<file path="config.mk">
export PLATFORM = asap7
export DESIGN_NAME = exec_sequencer_flat
export DESIGN_NICKNAME = d
export VERILOG_FILES = /design/src/rtl/cpu_pkg.sv /design/src/rtl/exec_sequencer_if.sv /design/src/rtl/perf_counter.sv /design/src/rtl/exec_sequencer.sv /design/src/flat_wrapper.sv
export SDC_FILE = /design/constraint.sdc
export NUM_CORES = 1
export LEC_CHECK = 0
export BUFFER_PORTS_ARGS = -buffer_cell BUFx2_ASAP7_75t_R
export CORE_MARGIN = 0.5
export CORE_UTILIZATION = 30
export CORNER = BC
export CTS_BUF_LIST = BUFx8_ASAP7_75t_R
export DETAILED_ROUTE_END_ITERATION = 10
export HOLD_SLACK_MARGIN = 2.0
export PLACE_DENSITY = 0.6
export SLEW_MARGIN = 20
export SYNTH_ARGS = -nofsm -noshare
export SYNTH_HDL_FRONTEND = slang
export SYNTH_SLANG_ARGS = --single-unit
</file>
<file path="constraint.sdc">
# times in ps, capacitances in fF
create_clock -name clk -period 190 [get_ports clk]
set_input_delay 9.5 -clock clk [delete_from_list [all_inputs] [get_ports clk]]
set_output_delay 9.5 -clock clk [all_outputs]
set_load 0.5 [all_outputs]
</file>
<file path="src/rtl/cpu_pkg.sv">
// Shared CPU definitions: instruction classes produced by the decoder and
// consumed by the execution sequencer, plus the stage-enable payload.
package cpu_pkg;

    localparam int unsigned INST_W = 3;

    // Codes 0 and 7 are not assigned to any instruction and decode as illegal.
    typedef enum logic [INST_W-1:0] {
        IC_ILLEGAL = 3'd0,
        IC_ALU     = 3'd1,
        IC_JUMPI   = 3'd2,
        IC_JUMP    = 3'd3,
        IC_MOVE    = 3'd4,
        IC_STORE   = 3'd5,
        IC_LOAD    = 3'd6,
        IC_RSVD    = 3'd7
    } inst_class_t;

    // One-hot datapath stage enables (branch enable is handled separately).
    typedef struct packed {
        logic fetch;
        logic decode;
        logic reg_r;
        logic alu;
        logic reg_w;
        logic mem_r;
        logic mem_w;
    } stage_en_t;

endpackage

</file>
<file path="src/rtl/exec_sequencer_if.sv">
// Sequencer bundle: decoder/memory handshake inputs, stage enables and status.
//   master : drives start, inst_type, is_halt, mem_ready; observes the rest
//   slave  : the sequencer side (exec_sequencer)
interface exec_sequencer_if
    import cpu_pkg::*;
#(
    parameter int unsigned CNT_W = 16
);
    logic                 start;
    logic [INST_W-1:0]    inst_type;
    logic                 is_halt;
    logic                 mem_ready;

    logic                 fetch_unit_en;
    logic                 decoder_en;
    logic                 reg_r_en;
    logic                 alu_en;
    logic                 reg_w_en;
    logic                 memory_r_en;
    logic                 memory_w_en;
    logic                 br_en;

    logic                 inst_retire;
    logic                 illegal;
    logic                 done;
    logic [CNT_W-1:0]     cycle_cnt;
    logic [CNT_W-1:0]     retire_cnt;

    modport master (
        output start, inst_type, is_halt, mem_ready,
        input  fetch_unit_en, decoder_en, reg_r_en, alu_en, reg_w_en,
               memory_r_en, memory_w_en, br_en,
               inst_retire, illegal, done, cycle_cnt, retire_cnt
    );

    modport slave (
        input  start, inst_type, is_halt, mem_ready,
        output fetch_unit_en, decoder_en, reg_r_en, alu_en, reg_w_en,
               memory_r_en, memory_w_en, br_en,
               inst_retire, illegal, done, cycle_cnt, retire_cnt
    );

endinterface

</file>
<file path="src/rtl/perf_counter.sv">
// Event counter that either wraps modulo 2^W or saturates at all-ones.
//   clk, rst_n : clock, async active-low reset
//   inc        : count one event this cycle
//   count      : current count (registered)
module perf_counter #(
    parameter int unsigned W        = 16,
    parameter bit          SATURATE = 1'b0
) (
    input  logic         clk,
    input  logic         rst_n,
    input  logic         inc,
    output logic [W-1:0] count
);

    localparam logic [W-1:0] MAX = '1;

    logic at_max;
    assign at_max = SATURATE && (count == MAX);

    // Increment; a saturating counter stops at MAX.
    always_ff @(posedge clk or negedge rst_n) begin
        if (!rst_n) begin
            count <= '0;
        end else if (inc && !at_max) begin
            count <= count + W'(1);
        end
    end

endmodule

</file>
<file path="src/rtl/exec_sequencer.sv">
// Multi-cycle CPU execution sequencer: walks each instruction through its
// datapath stages, raises one stage enable per cycle, and counts busy cycles
// and retired instructions.
//   clk    : clock
//   init_n : async active-low reset
//   bus    : exec_sequencer_if slave (handshake inputs, enables, status, counters)
// Stage enables and done are registered; br_en, illegal and inst_retire depend
// on the inputs sampled in the current state and are combinational.
module exec_sequencer
    import cpu_pkg::*;
#(
    parameter int unsigned CNT_W = 16
) (
    input  logic            clk,
    input  logic            init_n,
    exec_sequencer_if.slave bus
);

    typedef logic [3:0] seq_state_t;

    localparam seq_state_t S_IDLE    = 4'd0;
    localparam seq_state_t S_FETCH   = 4'd1;
    localparam seq_state_t S_DECODE  = 4'd2;
    localparam seq_state_t S_OPFETCH = 4'd3;
    localparam seq_state_t S_EXEC    = 4'd4;
    localparam seq_state_t S_MEMRD   = 4'd5;
    localparam seq_state_t S_MEMWR   = 4'd6;
    localparam seq_state_t S_WRBACK  = 4'd7;
    localparam seq_state_t S_HALTED  = 4'd8;

    seq_state_t  state_q, state_d;
    inst_class_t cls_q, cls_d;
    inst_class_t dec_cls;
    stage_en_t   en_q;
    logic        done_q;
    logic        retire_c;
    logic        illegal_c;
    logic        br_c;
    logic        cyc_inc;
    logic [CNT_W-1:0] cycle_cnt;
    logic [CNT_W-1:0] retire_cnt;

    assign dec_cls = inst_class_t'(bus.inst_type);

    // Stage enable pattern for a given state.
    function automatic stage_en_t stage_en(input seq_state_t s);
        stage_en_t e;
        e = '0;
        case (s)
            S_FETCH:   e.fetch  = 1'b1;
            S_DECODE:  e.decode = 1'b1;
            S_OPFETCH: e.reg_r  = 1'b1;
            S_EXEC:    e.alu    = 1'b1;
            S_MEMRD:   e.mem_r  = 1'b1;
            S_MEMWR:   e.mem_w  = 1'b1;
            S_WRBACK:  e.reg_w  = 1'b1;
            default:   ;
        endcase
        return e;
    endfunction

    // State register; enables/done registered from the next state so they
    // always reflect the current state.
    always_ff @(posedge clk or negedge init_n) begin
        if (!init_n) begin
            state_q <= S_IDLE;
            cls_q   <= IC_ILLEGAL;
            en_q    <= '0;
            done_q  <= 1'b0;
        end else begin
            state_q <= state_d;
            cls_q   <= cls_d;
            en_q    <= stage_en(state_d);
            done_q  <= (state_d == S_HALTED);
        end
    end

    // Next-state and input-dependent outputs.
    always_comb begin
        state_d   = state_q;
        cls_d     = cls_q;
        retire_c  = 1'b0;
        illegal_c = 1'b0;
        br_c      = 1'b0;
        case (state_q)
            S_IDLE: begin
                if (bus.start) state_d = S_FETCH;
            end
            S_FETCH: begin
                state_d = S_DECODE;
            end
            S_DECODE: begin
                cls_d = dec_cls;
                case (dec_cls)
                    IC_ALU, IC_JUMP, IC_STORE, IC_LOAD: state_d = S_OPFETCH;
                    IC_MOVE: state_d = S_WRBACK;
                    IC_JUMPI: begin
                        retire_c = 1'b1;
                        if (bus.is_halt) begin
                            state_d = S_HALTED;
                        end else begin
                            br_c    = 1'b1;
                            state_d = S_FETCH;
                        end
                    end
                    default: begin
                        illegal_c = 1'b1;
                        state_d   = S_FETCH;
                    end
                endcase
            end
            S_OPFETCH: begin
                case (cls_q)
                    IC_ALU:   state_d = S_EXEC;
                    IC_STORE: state_d = S_MEMWR;
                    IC_LOAD:  state_d = S_MEMRD;
                    default: begin
                        // Only JUMP/BEQ finishes here.
                        br_c     = 1'b1;
                        retire_c = 1'b1;
                        state_d  = S_FETCH;
                    end
                endcase
            end
            S_EXEC: begin
                state_d = S_WRBACK;
            end
            S_MEMRD: begin
                if (bus.mem_ready) state_d = S_WRBACK;
            end
            S_MEMWR: begin
                if (bus.mem_ready) begin
                    retire_c = 1'b1;
                    state_d  = S_FETCH;
                end
            end
            S_WRBACK: begin
                retire_c = 1'b1;
                state_d  = S_FETCH;
            end
            S_HALTED: begin
                state_d = S_HALTED;
            end
            default: begin
                state_d = S_IDLE;
            end
        endcase
    end

    assign cyc_inc = (state_q != S_IDLE) && (state_q != S_HALTED);

    perf_counter #(.W(CNT_W), .SATURATE(1'b1)) u_cycle_cnt (
        .clk   (clk),
        .rst_n (init_n),
        .inc   (cyc_inc),
        .count (cycle_cnt)
    );

    perf_counter #(.W(CNT_W), .SATURATE(1'b0)) u_retire_cnt (
        .clk   (clk),
        .rst_n (init_n),
        .inc   (retire_c),
        .count (retire_cnt)
    );

    assign bus.fetch_unit_en = en_q.fetch;
    assign bus.decoder_en    = en_q.decode;
    assign bus.reg_r_en      = en_q.reg_r;
    assign bus.alu_en        = en_q.alu;
    assign bus.reg_w_en      = en_q.reg_w;
    assign bus.memory_r_en   = en_q.mem_r;
    assign bus.memory_w_en   = en_q.mem_w;
    assign bus.br_en         = br_c;
    assign bus.inst_retire   = retire_c;
    assign bus.illegal       = illegal_c;
    assign bus.done          = done_q;
    assign bus.cycle_cnt     = cycle_cnt;
    assign bus.retire_cnt    = retire_cnt;

endmodule

</file>
<file path="src/flat_wrapper.sv">
// flat-port wrapper written by rule: the top's interface ports become plain ports
module exec_sequencer_flat import cpu_pkg::*;
#(
    parameter int unsigned CNT_W = 16
)
  (clk, init_n, bus_start, bus_inst_type, bus_is_halt, bus_mem_ready, bus_fetch_unit_en, bus_decoder_en, bus_reg_r_en, bus_alu_en, bus_reg_w_en, bus_memory_r_en, bus_memory_w_en, bus_br_en, bus_inst_retire, bus_illegal, bus_done, bus_cycle_cnt, bus_retire_cnt);
  exec_sequencer_if #(.CNT_W(CNT_W)) bus_i ();
  input  logic clk;
  input  logic init_n;
  input wire logic [$bits(bus_i.start)-1:0] bus_start;
  input wire logic [$bits(bus_i.inst_type)-1:0] bus_inst_type;
  input wire logic [$bits(bus_i.is_halt)-1:0] bus_is_halt;
  input wire logic [$bits(bus_i.mem_ready)-1:0] bus_mem_ready;
  output wire logic [$bits(bus_i.fetch_unit_en)-1:0] bus_fetch_unit_en;
  output wire logic [$bits(bus_i.decoder_en)-1:0] bus_decoder_en;
  output wire logic [$bits(bus_i.reg_r_en)-1:0] bus_reg_r_en;
  output wire logic [$bits(bus_i.alu_en)-1:0] bus_alu_en;
  output wire logic [$bits(bus_i.reg_w_en)-1:0] bus_reg_w_en;
  output wire logic [$bits(bus_i.memory_r_en)-1:0] bus_memory_r_en;
  output wire logic [$bits(bus_i.memory_w_en)-1:0] bus_memory_w_en;
  output wire logic [$bits(bus_i.br_en)-1:0] bus_br_en;
  output wire logic [$bits(bus_i.inst_retire)-1:0] bus_inst_retire;
  output wire logic [$bits(bus_i.illegal)-1:0] bus_illegal;
  output wire logic [$bits(bus_i.done)-1:0] bus_done;
  output wire logic [$bits(bus_i.cycle_cnt)-1:0] bus_cycle_cnt;
  output wire logic [$bits(bus_i.retire_cnt)-1:0] bus_retire_cnt;
  assign bus_i.start = bus_start;
  assign bus_i.inst_type = bus_inst_type;
  assign bus_i.is_halt = bus_is_halt;
  assign bus_i.mem_ready = bus_mem_ready;
  assign bus_fetch_unit_en = bus_i.fetch_unit_en;
  assign bus_decoder_en = bus_i.decoder_en;
  assign bus_reg_r_en = bus_i.reg_r_en;
  assign bus_alu_en = bus_i.alu_en;
  assign bus_reg_w_en = bus_i.reg_w_en;
  assign bus_memory_r_en = bus_i.memory_r_en;
  assign bus_memory_w_en = bus_i.memory_w_en;
  assign bus_br_en = bus_i.br_en;
  assign bus_inst_retire = bus_i.inst_retire;
  assign bus_illegal = bus_i.illegal;
  assign bus_done = bus_i.done;
  assign bus_cycle_cnt = bus_i.cycle_cnt;
  assign bus_retire_cnt = bus_i.retire_cnt;
  exec_sequencer #(.CNT_W(CNT_W)) u_core (.clk(clk), .init_n(init_n), .bus(bus_i));
endmodule
</file>
==> results of run 1 <==
## logic make-up after synthesis
kind of cell | synth area share
simple gates | 0.233
buf+inv | 0.0835
flops | 0.485
compound gates | 0.0916
xor+xnor | 0.105
other cells | 0.00122
## metal layers
metal  wire, um  part of all wire
M2          276              0.40
M3          349              0.50
M4           44             0.063
M5           26             0.037
M6            0                 0
M7            0                 0
## state kept, by name (all words and copies together) (netlist names), 3 cells and up
signal / cells
u_core.cls_q: 3
u_core.state_q: 3
u_core.u_cycle_cnt.count: 16
u_core.u_retire_cnt.count: 16
## per-stage QoR
stage	power, mW	instances	TNS [ps]	util
after floorplan	1.37	291	-200	-
after detailed placement	1.71	455	-13.3	0.399
after global routing	2.27	494	-80.5	0.437
after CTS	2.16	489	-14.8	0.431
after global placement	1.71	455	0	0.399
final	2.19	494	-12.6	0.437
## report_power, final
group | leakage (nW) | switching, mW | internal (mW)
combinational | 23.0 | 0.552 | 0.766
clock | 0.892 | 0.126 | 0.127
sequential | 5.19 | 0.0926 | 0.524
total | 29.1 | 0.770 | 1.42
## timing repair
action	4_1_cts	5_1_grt
endpoints found under the setup margin	20	32
hold buffers	7	0
cloned	1	0
pin swaps	14	23
setup buffers	18	5
resized for setup	9	7
hold endpoints to repair	33	0
## cell type report
type | instances | area [um2] | area share
Tie cell | 46 | 2.01 | 0.0391
Timing Repair Buffer | 121 | 10.5 | 0.205
Clock inverter | 3 | 0.204 | 0.00397
Inverter | 54 | 2.42 | 0.0471
Tap cell | 80 | 2.33 | 0.0454
Sequential cell | 46 | 17.4 | 0.339
Clock buffer | 5 | 0.875 | 0.0170
Multi-Input combinational cell | 139 | 15.6 | 0.303
## worst max-delay path by stage
stage                                            from                      endpoint  slack, ps  cells after the start
after floorplan           u_core.u_cycle_cnt.count[1]  u_core.u_cycle_cnt.count[12]        -18                      6
after global placement              u_core.state_q[2]           u_core.bus.reg_r_en        0.2                      7
after detailed placement  u_core.u_cycle_cnt.count[2]   u_core.u_cycle_cnt.count[2]         -3                      6
after CTS                           u_core.state_q[2]                     bus_br_en         -5                      7
after global routing                u_core.state_q[2]                     bus_br_en        -12                      7
final                               u_core.state_q[2]                     bus_br_en         -5                      7
## critical path, cell delays in order, from the launching register on
cell and delay, ps:
DFFASRHQNx1 43, BUFx3 17, NAND2x2 6, OR3x2 26
BUFx3 14, OR3x1 21, OAI21x1 6, BUFx3 13
## layout by cell type (no fill, tap or decap), types with 2 or more instances in the layout
cell type / netlist / final
AO21x1: 5 / 5
AND4x1: 4 / 3
INVx3: 0 / 2
INVx2: 2 / 2
AND3x1: 11 / 11
XNOR2x1: 7 / 7
OR2x2: 4 / 4
AND2x2: 6 / 6
OA21x2: 8 / 8
BUFx8: 0 / 5
BUFx6f: 2 / 13
OR5x1: 2 / 2
OR3x2: 2 / 4
OR3x1: 24 / 22
NAND2x2: 1 / 2
OA31x2: 2 / 2
TIEHIx1: 1 / 46
BUFx3: 2 / 53
BUFx2: 2 / 55
DFFASRHQNx1: 46 / 46
INVx1: 52 / 52
NOR3x1: 2 / 2
NAND2x1: 9 / 8
OAI21x1: 6 / 6
NOR2x1: 3 / 3
OR4x2: 4 / 5
OR4x1: 16 / 15
XNOR2x2: 16 / 16
AOI21x1: 3 / 3
==> out/results.txt, run 1 <==
status: finished with violations
failing checks: negative setup slack
grt ovf: 0
WHS: 4.06 ps
DR pass1 iterations: 3
Setup crit start kind: register
Slew Viols, Final: 0
CTS tree: done
Worst Slack Setup Final: -4.82 ps
CTS buffer count: 5
post-synth top area cell: DFFASRHQNx1
leakage: 29.1 nW
Nets: 421
n_diodes: 0
WP data arrival: 185 ps
cell count after synthesis: 246
Placed Area: 46.9 um2
Worst-Margin Slew: 58.7 ps
Die Height: 11.9 um
R2R depth: 7
synthesized area per cell: 0.146 um2
CP Max Fanout: 2
Worst R2R Start: u_core.state_q[2]
Row Count: 40
Seq/Total Area, Yosys: 0.485
worst-skew pair later-pin latency: 37 ps
pre-CTS setup slack: -3.16 ps
crit share post-route: 1.03
core footprint: 118 um2
first-pass GRT wire length: 1150 um
Setup CP Type: reg2out
RSZ-0062 raised after global routing: true
FF-to-FF End: u_core.u_retire_cnt.count[15]
Tmin final: 195 ps
Starting Density: 0.305
Max-Cap Viols: 0
wire per inst: 1.41 um
Hold/Removal Path Class: in2reg
fillers: 621
post-synth top area share: 0.485
Initial DRC Count: 35
crit end category: primary output
M2 usage in global routing: 0.146
FF+latch count, synth: 46
largest cells by area after synthesis: DFFASRHQNx1 48%, XNOR2x2 7.1%, INVx1 6.3%
DRC Markers: 0
Clock Skew: 2.01 ps
Die W: 11.9 um
Area growth syn-to-layout: 43.0%
largest net degree at the start of global routing: 18
ratio of cells with drive above 1 in the final layout: 0.440
post-route cell area: 51.4 um2
maximum clock rate: 5.13 GHz
GPL Wtd Cong: 0.549
Final setup viols: 6
worst vdd ir: 0.0140 V
Synth async-reset ratio: 1.00
Buffers on Ports: 50
total number of yosys warnings: 1
hold path start: bus_inst_type[0]
Main synth FF type: DFFASRHQNx1
Rel. slew slack: 0.817
DP HPWL: 526 um
post-synthesis instance area: 36.0 um2
Power Density: 42500 mW/mm2
CTS Sinks: 46
M3 Usage GRT: 0.127
most used routing layer: M2
worst reg-to-reg setup slack: -3 ps
hold path depth: 4
Top Ports: 51
cell with the most instances after synthesis: INVx1
worst-case clock buffer depth: 2
top cells by count, synth: 52 x INVx1, 46 x DFFASRHQNx1, 24 x OR3x1, 16 x OR4x1, 16 x XNOR2x2
vias: 2789
CTS clk-pin slew, worst paths: 13 ps
Root Driver: BUFx8
vias in the first global route: 2560
routed vias/inst: 5.65
Critical Path RT: 181 ps
Hold EP: u_core.cls_q[0]
htree depth: 2
count of unique library cells instantiated by Yosys: 31
die area: 143 um2
routed wire length: 696 um
Tot GR Track Use: 0.0639
Detail Route Antenna Nets: 0
Final Hold Fails: 0
global-route M4 utilization: 0.0158
No activity file was read; power rests on OpenSTA's default activity.
==> inputs of run 2 (changes only) <==
Settings changed: RECOVER_POWER set to 25.
==> run 2 against run 1 <==
The flow still finishes with violations (negative setup slack). Via count rose by 0.14%. Cell area fell by 0.14%. Setup slack improved by 0.061 ps. Sequential share of layout area barely moved. Clock-buffer cell count did not move. Highest routed layer unchanged.
==> out/results.txt, run 2 (same netlist as run 1, synthesis figures left out) <==
hold path start: bus_inst_type[0] (unchanged)
Area growth syn-to-layout: 42.8% (was 43.0%)
Final Hold Fails: 0 (unchanged)
WP data arrival: 185 ps (about the same)
wl on M2: 273 um (was 276 um)
status: finished with violations (unchanged)
multi-input logic area: 15.6 um2 (unchanged)
vias in the first global route: 2560 (unchanged)
crit end category: primary output (unchanged)
R2R depth: 7 (unchanged)
Row Count: 40 (unchanged)
Root Driver: BUFx8 (unchanged)
Hold EP: u_core.cls_q[0] (unchanged)
CTS Sinks: 46 (unchanged)
Max-Cap Viols: 0 (unchanged)
n_diodes: 0 (unchanged)
Initial DRC Count: 34 (was 35)
Setup CP Type: reg2out (unchanged)
part of the power in combinational logic: 0.602 (about the same)
biggest regs: u_core.u_cycle_cnt.count: 16 flops, u_core.u_retire_cnt.count: 16 flops (unchanged)
Tmin final: 195 ps (about the same)
CTS buffer count: 5 (unchanged)
worst vdd ir: 0.0140 V (about the same)
grt ovf: 0 (unchanged)
Reg power frac: 0.282 (about the same)
Clock Skew: 2.10 ps (was 2.01 ps)
hold path depth: 4 (unchanged)
Int Power: 1.42 mW (about the same)
GPL Wtd Cong: 0.549 (unchanged)
first-pass GRT wire length: 1150 um (unchanged)
CP Max Fanout: 2 (unchanged)
storage element area: 17.4 um2 (unchanged)
Power Density: 42600 mW/mm2 (was 42500 mW/mm2)
FF-to-FF End: u_core.u_retire_cnt.count[15] (unchanged)
fillers: 623 (was 621)
Detail Route Antenna Nets: 0 (unchanged)
vias: 2793 (was 2789)
routed wire length: 696 um (unchanged)
most frequent cells in the layout: 56 x BUFx2, 53 x BUFx3, 52 x INVx1, 46 x DFFASRHQNx1, 46 x TIEHIx1 (was 55 x BUFx2, 53 x BUFx3, 52 x INVx1, 46 x DFFASRHQNx1, 46 x TIEHIx1)
worst-case clock buffer depth: 2 (unchanged)
routed vias/inst: 5.65 (about the same)
largest net degree at the start of global routing: 18 (unchanged)
failing checks: negative setup slack (unchanged)
Nets: 421 (unchanged)
most common cell after layout, fill and taps aside: BUFx2 (unchanged)
htree depth: 2 (unchanged)
maximum clock rate: 5.13 GHz (about the same)
crit share post-route: 1.03 (about the same)
dpl cells: 455 (unchanged)
ratio of cells with drive above 1 in the final layout: 0.440 (unchanged)
Tot GR Track Use: 0.0639 (unchanged)
Setup crit start kind: register (unchanged)
clock share of power: 0.116 (was 0.115)
WL M4: 42 um (was 44 um)
Rel. slew slack: 0.826 (was 0.817)
DR pass1 iterations: 3 (unchanged)
DRC Markers: 0 (unchanged)
RSZ-0062 raised after global routing: true (unchanged)
Hold/Removal Path Class: in2reg (unchanged)
Buffers on Ports: 50 (unchanged)
Slew Viols, Final: 0 (unchanged)
Starting Density: 0.305 (unchanged)
Die Height: 11.9 um (unchanged)
CTS tree: done (unchanged)
leakage: 29.0 nW (was 29.1 nW)
M3 WL: 353 um (was 349 um)
worst-skew pair later-pin latency: 37 ps (about the same)
Die W: 11.9 um (unchanged)
final std cells w/o fill: 494 (unchanged)
pre-CTS setup slack: -3.16 ps (unchanged)
CTS clk-pin slew, worst paths: 14 ps (was 13 ps)
Critical Path RT: 181 ps (about the same)
Top Ports: 51 (unchanged)
core footprint: 118 um2 (unchanged)
Worst-Margin Slew: 55.8 ps (was 58.7 ps)
DP HPWL: 526 um (unchanged)
die area: 143 um2 (unchanged)
Worst R2R Start: u_core.state_q[2] (unchanged)
P_sw: 0.772 mW (was 0.770 mW)
wire per inst: 1.41 um (unchanged)
Final setup viols: 6 (unchanged)
Worst Slack Setup Final: -4.76 ps (was -4.82 ps)
sw frac: 0.353 (was 0.352)
worst reg-to-reg setup slack: -3 ps (about the same)
run 2: timing repair:
item / 4_1_cts / 5_1_grt
cloned: 1 / 0
hold buffers: 7 / 0
setup endpoints to repair: 20 / 32
pin swaps: 14 / 23
setup buffers: 18 / 5
hold endpoints to repair: 33 / 0
resized for setup: 9 / 7
run 2: how the worst max path moves through the flow:
stage	startpoint	to	slack, ps	depth (start not counted)
global route	u_core.state_q[2]	bus_br_en	-12	7
floorplan	u_core.u_cycle_cnt.count[1]	u_core.u_cycle_cnt.count[12]	-18	6
finish	u_core.state_q[2]	bus_br_en	-5	7
global placement	u_core.state_q[2]	u_core.bus.reg_r_en	0.2	7
CTS	u_core.state_q[2]	bus_br_en	-5	7
detailed placement	u_core.u_cycle_cnt.count[2]	u_core.u_cycle_cnt.count[2]	-3	6
run 2: per-layer routing:
| layer | up-vias | GRT usage | part of all wire |
|---|---|---|---|
| M1 | 1084 | - | - |
| M2 | 1547 | 0.146 | 0.39 |
| M3 | 125 | 0.127 | 0.51 |
| M4 | 37 | 0.0158 | 0.060 |
| M5 | 0 | 0.0247 | 0.037 |
| M6 | 0 | 0 | 0 |
| M7 | - | 0 | 0 |
run 2: cell type report:
| type | instances | area share |
|---|---|---|
| repair buffers | 121 | 0.204 |
| clock buffers | 5 | 0.0170 |
| clock inverters | 3 | 0.00398 |
| inverters | 54 | 0.0471 |
| well taps | 80 | 0.0454 |
| multi-input cells | 139 | 0.304 |
| flip-flops and latches | 46 | 0.340 |
| tie cells | 46 | 0.0392 |
run 2: power by group through the flow:
stage          combinational, mW  sequential, mW  clock (mW)
6_report                    1.32           0.617       0.254
5_1_grt                     1.38           0.627       0.271
4_1_cts                     1.28           0.619       0.260
3_5_place_dp                1.07           0.640           0
3_3_place_gp                1.07           0.636           0
2_1_floorplan              0.741           0.634           0
run 2: stage by stage:
step / setup TNS, ps / hold slack [ps] / power (mW) / instance area (um2) / util
final: -11.0 / 3.83 / 2.19 / 51.4 / 0.436
after global routing: -80.5 / 3.20 / 2.27 / 51.4 / 0.436
after CTS: -14.8 / 3.00 / 2.16 / 50.7 / 0.431
after detailed placement: -13.3 / 30.0 / 1.71 / 46.9 / 0.399
after global placement: 0 / 29.5 / 1.71 / 46.9 / 0.399
after floorplan: -200 / -7.40 / 1.37 / 38.0 / -
run 2: worst max-delay path, stage by stage (launching register included):
cell and delay (ps):
DFFASRHQNx1 43, BUFx3 17, NAND2x2 6, OR3x2 26
BUFx3 14, OR3x1 21, OAI21x1 6, BUFx3 13
==> inputs of run 3 (changes only) <==
Settings changed: PLACE_DENSITY 0.6 to 0.58.
Clock period 190 ps to 230 ps, I/O delays scaled along.
==> run 3 against run 2 <==
The run now ends clean. Cell count decreased by 11%. Clock skew up 0.79 ps. Hold slack worse by 3.2 ps. Critical path type is now reg2reg. Highest routed layer unchanged.
==> out/results.txt, run 3 (same netlist as run 1, synthesis figures left out) <==
status: complete, no violations (was finished with violations)
Slew Viols, Final: 0 (unchanged)
ratio of cells with drive above 1 in the final layout: 0.344 (was 0.440)
die area: 143 um2 (unchanged)
biggest regs: u_core.u_cycle_cnt.count: 16 flops, u_core.u_retire_cnt.count: 16 flops (unchanged)
routed wire length: 643 um (was 696 um)
htree depth: 2 (unchanged)
CTS tree: done (unchanged)
Worst-Margin Slew: 155 ps (was 55.8 ps)
CTS buffer count: 5 (unchanged)
vias: 2531 (was 2793)
Reg power frac: 0.339 (was 0.282)
CP Max Fanout: 13 (was 2)
crit end category: register (was primary output)
Final Hold Fails: 0 (unchanged)
CTS Sinks: 46 (unchanged)
Setup crit start kind: register (unchanged)
worst vdd ir: 0.00946 V (was 0.0140 V)
TNS Setup: 0 ps (was -11.0 ps)
Die W: 11.9 um (unchanged)
CP Cell Sequence: OR4x1 -> OR4x2 -> OAI21x1 -> OR5x1 -> XNOR2x2 (was BUFx3 -> NAND2x2 -> OR3x2 -> BUFx3 -> OR3x1 -> OAI21x1 -> BUFx3)
Row Count: 40 (unchanged)
RSZ-0062 raised after global routing: false (was true)
Die Height: 11.9 um (unchanged)
largest net degree at the start of global routing: 47 (was 18)
Critical Path RT: 256 ps (was 181 ps)
wire per inst: 1.46 um (was 1.41 um)
Power Density: 33700 mW/mm2 (was 42600 mW/mm2)
Starting Density: 0.305 (unchanged)
Int Power: 0.963 mW (was 1.42 mW)
worst-skew pair later-pin latency: 38 ps (was 37 ps)
clock share of power: 0.140 (was 0.116)
n_diodes: 0 (unchanged)
worst reg-to-reg setup slack: 8 ps (was -3 ps)
Final setup viols: 0 (was 6)
Max-Cap Viols: 0 (unchanged)
CTS clk-pin slew, worst paths: 15 ps (was 14 ps)
routed vias/inst: 5.75 (was 5.65)
sw frac: 0.377 (was 0.353)
FF-to-FF End: u_core.u_cycle_cnt.count[10] (was u_core.u_retire_cnt.count[15])
grt ovf: 0 (unchanged)
DRC Markers: 0 (unchanged)
DP HPWL: 479 um (was 526 um)
R2R depth: 5 (was 7)
fillers: 599 (was 623)
leakage: 23.1 nW (was 29.0 nW)
Worst R2R Start: u_core.u_cycle_cnt.count[2] (was u_core.state_q[2])
most frequent cells in the layout: 52 x INVx1, 52 x BUFx2, 46 x DFFASRHQNx1, 46 x TIEHIx1, 23 x OR3x1 (was 56 x BUFx2, 53 x BUFx3, 52 x INVx1, 46 x DFFASRHQNx1, 46 x TIEHIx1)
Tot GR Track Use: 0.0594 (was 0.0639)
vias in the first global route: 2414 (was 2560)
Setup CP Type: reg2reg (was reg2out)
CP max stage delay: 47 ps (was 43 ps)
Hold/Removal Path Class: in2async (was in2reg)
Nets: 367 (was 421)
Critical-path top delay cell: DFFASRHQNx1 (unchanged)
maximum clock rate: 4.51 GHz
Detail Route Antenna Nets: 0 (unchanged)
crit share post-route: 0.963
WP data arrival: 247 ps (was 185 ps)
DR pass1 iterations: 3 (unchanged)
worst-case clock buffer depth: 2 (unchanged)
WHS: 0.582 ps (was 3.83 ps)
Top Ports: 51 (unchanged)
P_sw: 0.583 mW (was 0.772 mW)
GPL Wtd Cong: 0.510 (was 0.549)
Area growth syn-to-layout: 27.6% (was 42.8%)
Initial DRC Count: 52 (was 34)
first-pass GRT wire length: 1070 um (was 1150 um)
Buffers on Ports: 50 (unchanged)
Rel. slew slack: 0.517 (was 0.826)
Root Driver: BUFx8 (unchanged)
Tmin final: 222 ps
Clock Skew: 2.89 ps (was 2.10 ps)
core footprint: 118 um2 (unchanged)
part of the power in combinational logic: 0.521 (was 0.602)
## run 3: power by group through the flow
| stage | clock, mW | sequential, mW | combinational [mW] |
|---|---|---|---|
| global placement | 0 | 0.535 | 0.767 |
| floorplan | 0 | 0.524 | 0.604 |
| global route | 0.231 | 0.532 | 0.849 |
| detailed placement | 0 | 0.537 | 0.772 |
| CTS | 0.223 | 0.525 | 0.789 |
| finish | 0.217 | 0.524 | 0.806 |
## run 3: per-layer routing
layer	GRT usage	wire (um)	vias up
M1	-	-	977
M2	0.131	241	1395
M3	0.121	333	121
M4	0.0179	48	38
M5	0.0208	20	0
M6	0	0	0
M7	0	0	-
## run 3: final cells by class
type                       instances  area, um2  area share
sequential                        46       17.4       0.380
multi-input combinational        139       15.5       0.338
timing repair buffer              67       5.10       0.111
inverter                          54       2.39      0.0521
tap                               80       2.33      0.0508
tie                               46       2.01      0.0438
clock buffer                       5      0.875      0.0191
clock inverter                     3      0.248     0.00540
## run 3: repair_timing
item | in CTS | in global routing
setup buffers | 2 | 3
setup endpoints to repair | 1 | 2
pin swaps | 0 | 1
hold buffers | 2 | 0
resized for setup | 0 | 1
hold endpoints to repair | 2 | 0
## run 3: critical path: cells and delay by family, from the launching register on
kind	cells	cell delay [ps]
AOI/OAI and AO/OA	1	39
and+or+nand+nor	3	102
xor gates and xnor gates	1	21
DFF	1	47
## run 3: worst max-delay path by stage
stage                                         to  depth (start not counted)  slack (ps)                        start
finish              u_core.u_cycle_cnt.count[10]                          5           8  u_core.u_cycle_cnt.count[2]
floorplan           u_core.u_cycle_cnt.count[12]                          6          19  u_core.u_cycle_cnt.count[1]
global placement    u_core.u_cycle_cnt.count[10]                          5          11  u_core.u_cycle_cnt.count[2]
detailed placement  u_core.u_cycle_cnt.count[10]                          5           7  u_core.u_cycle_cnt.count[2]
global route        u_core.u_cycle_cnt.count[10]                          5         0.3  u_core.u_cycle_cnt.count[2]
CTS                              bus_inst_retire                          5           4            u_core.state_q[2]
## run 3: stage by stage
step,power [mW],area (um2),worst slack [ps],util,instances
2_1_floorplan,1.13,37.9,18.6,-,291
3_3_place_gp,1.30,44.2,11.0,0.375,425
3_5_place_dp,1.31,44.2,6.74,0.375,425
4_1_cts,1.54,45.6,4.35,0.387,437
5_1_grt,1.61,45.9,0.259,0.390,440
6_report,1.55,45.9,8.49,0.390,440
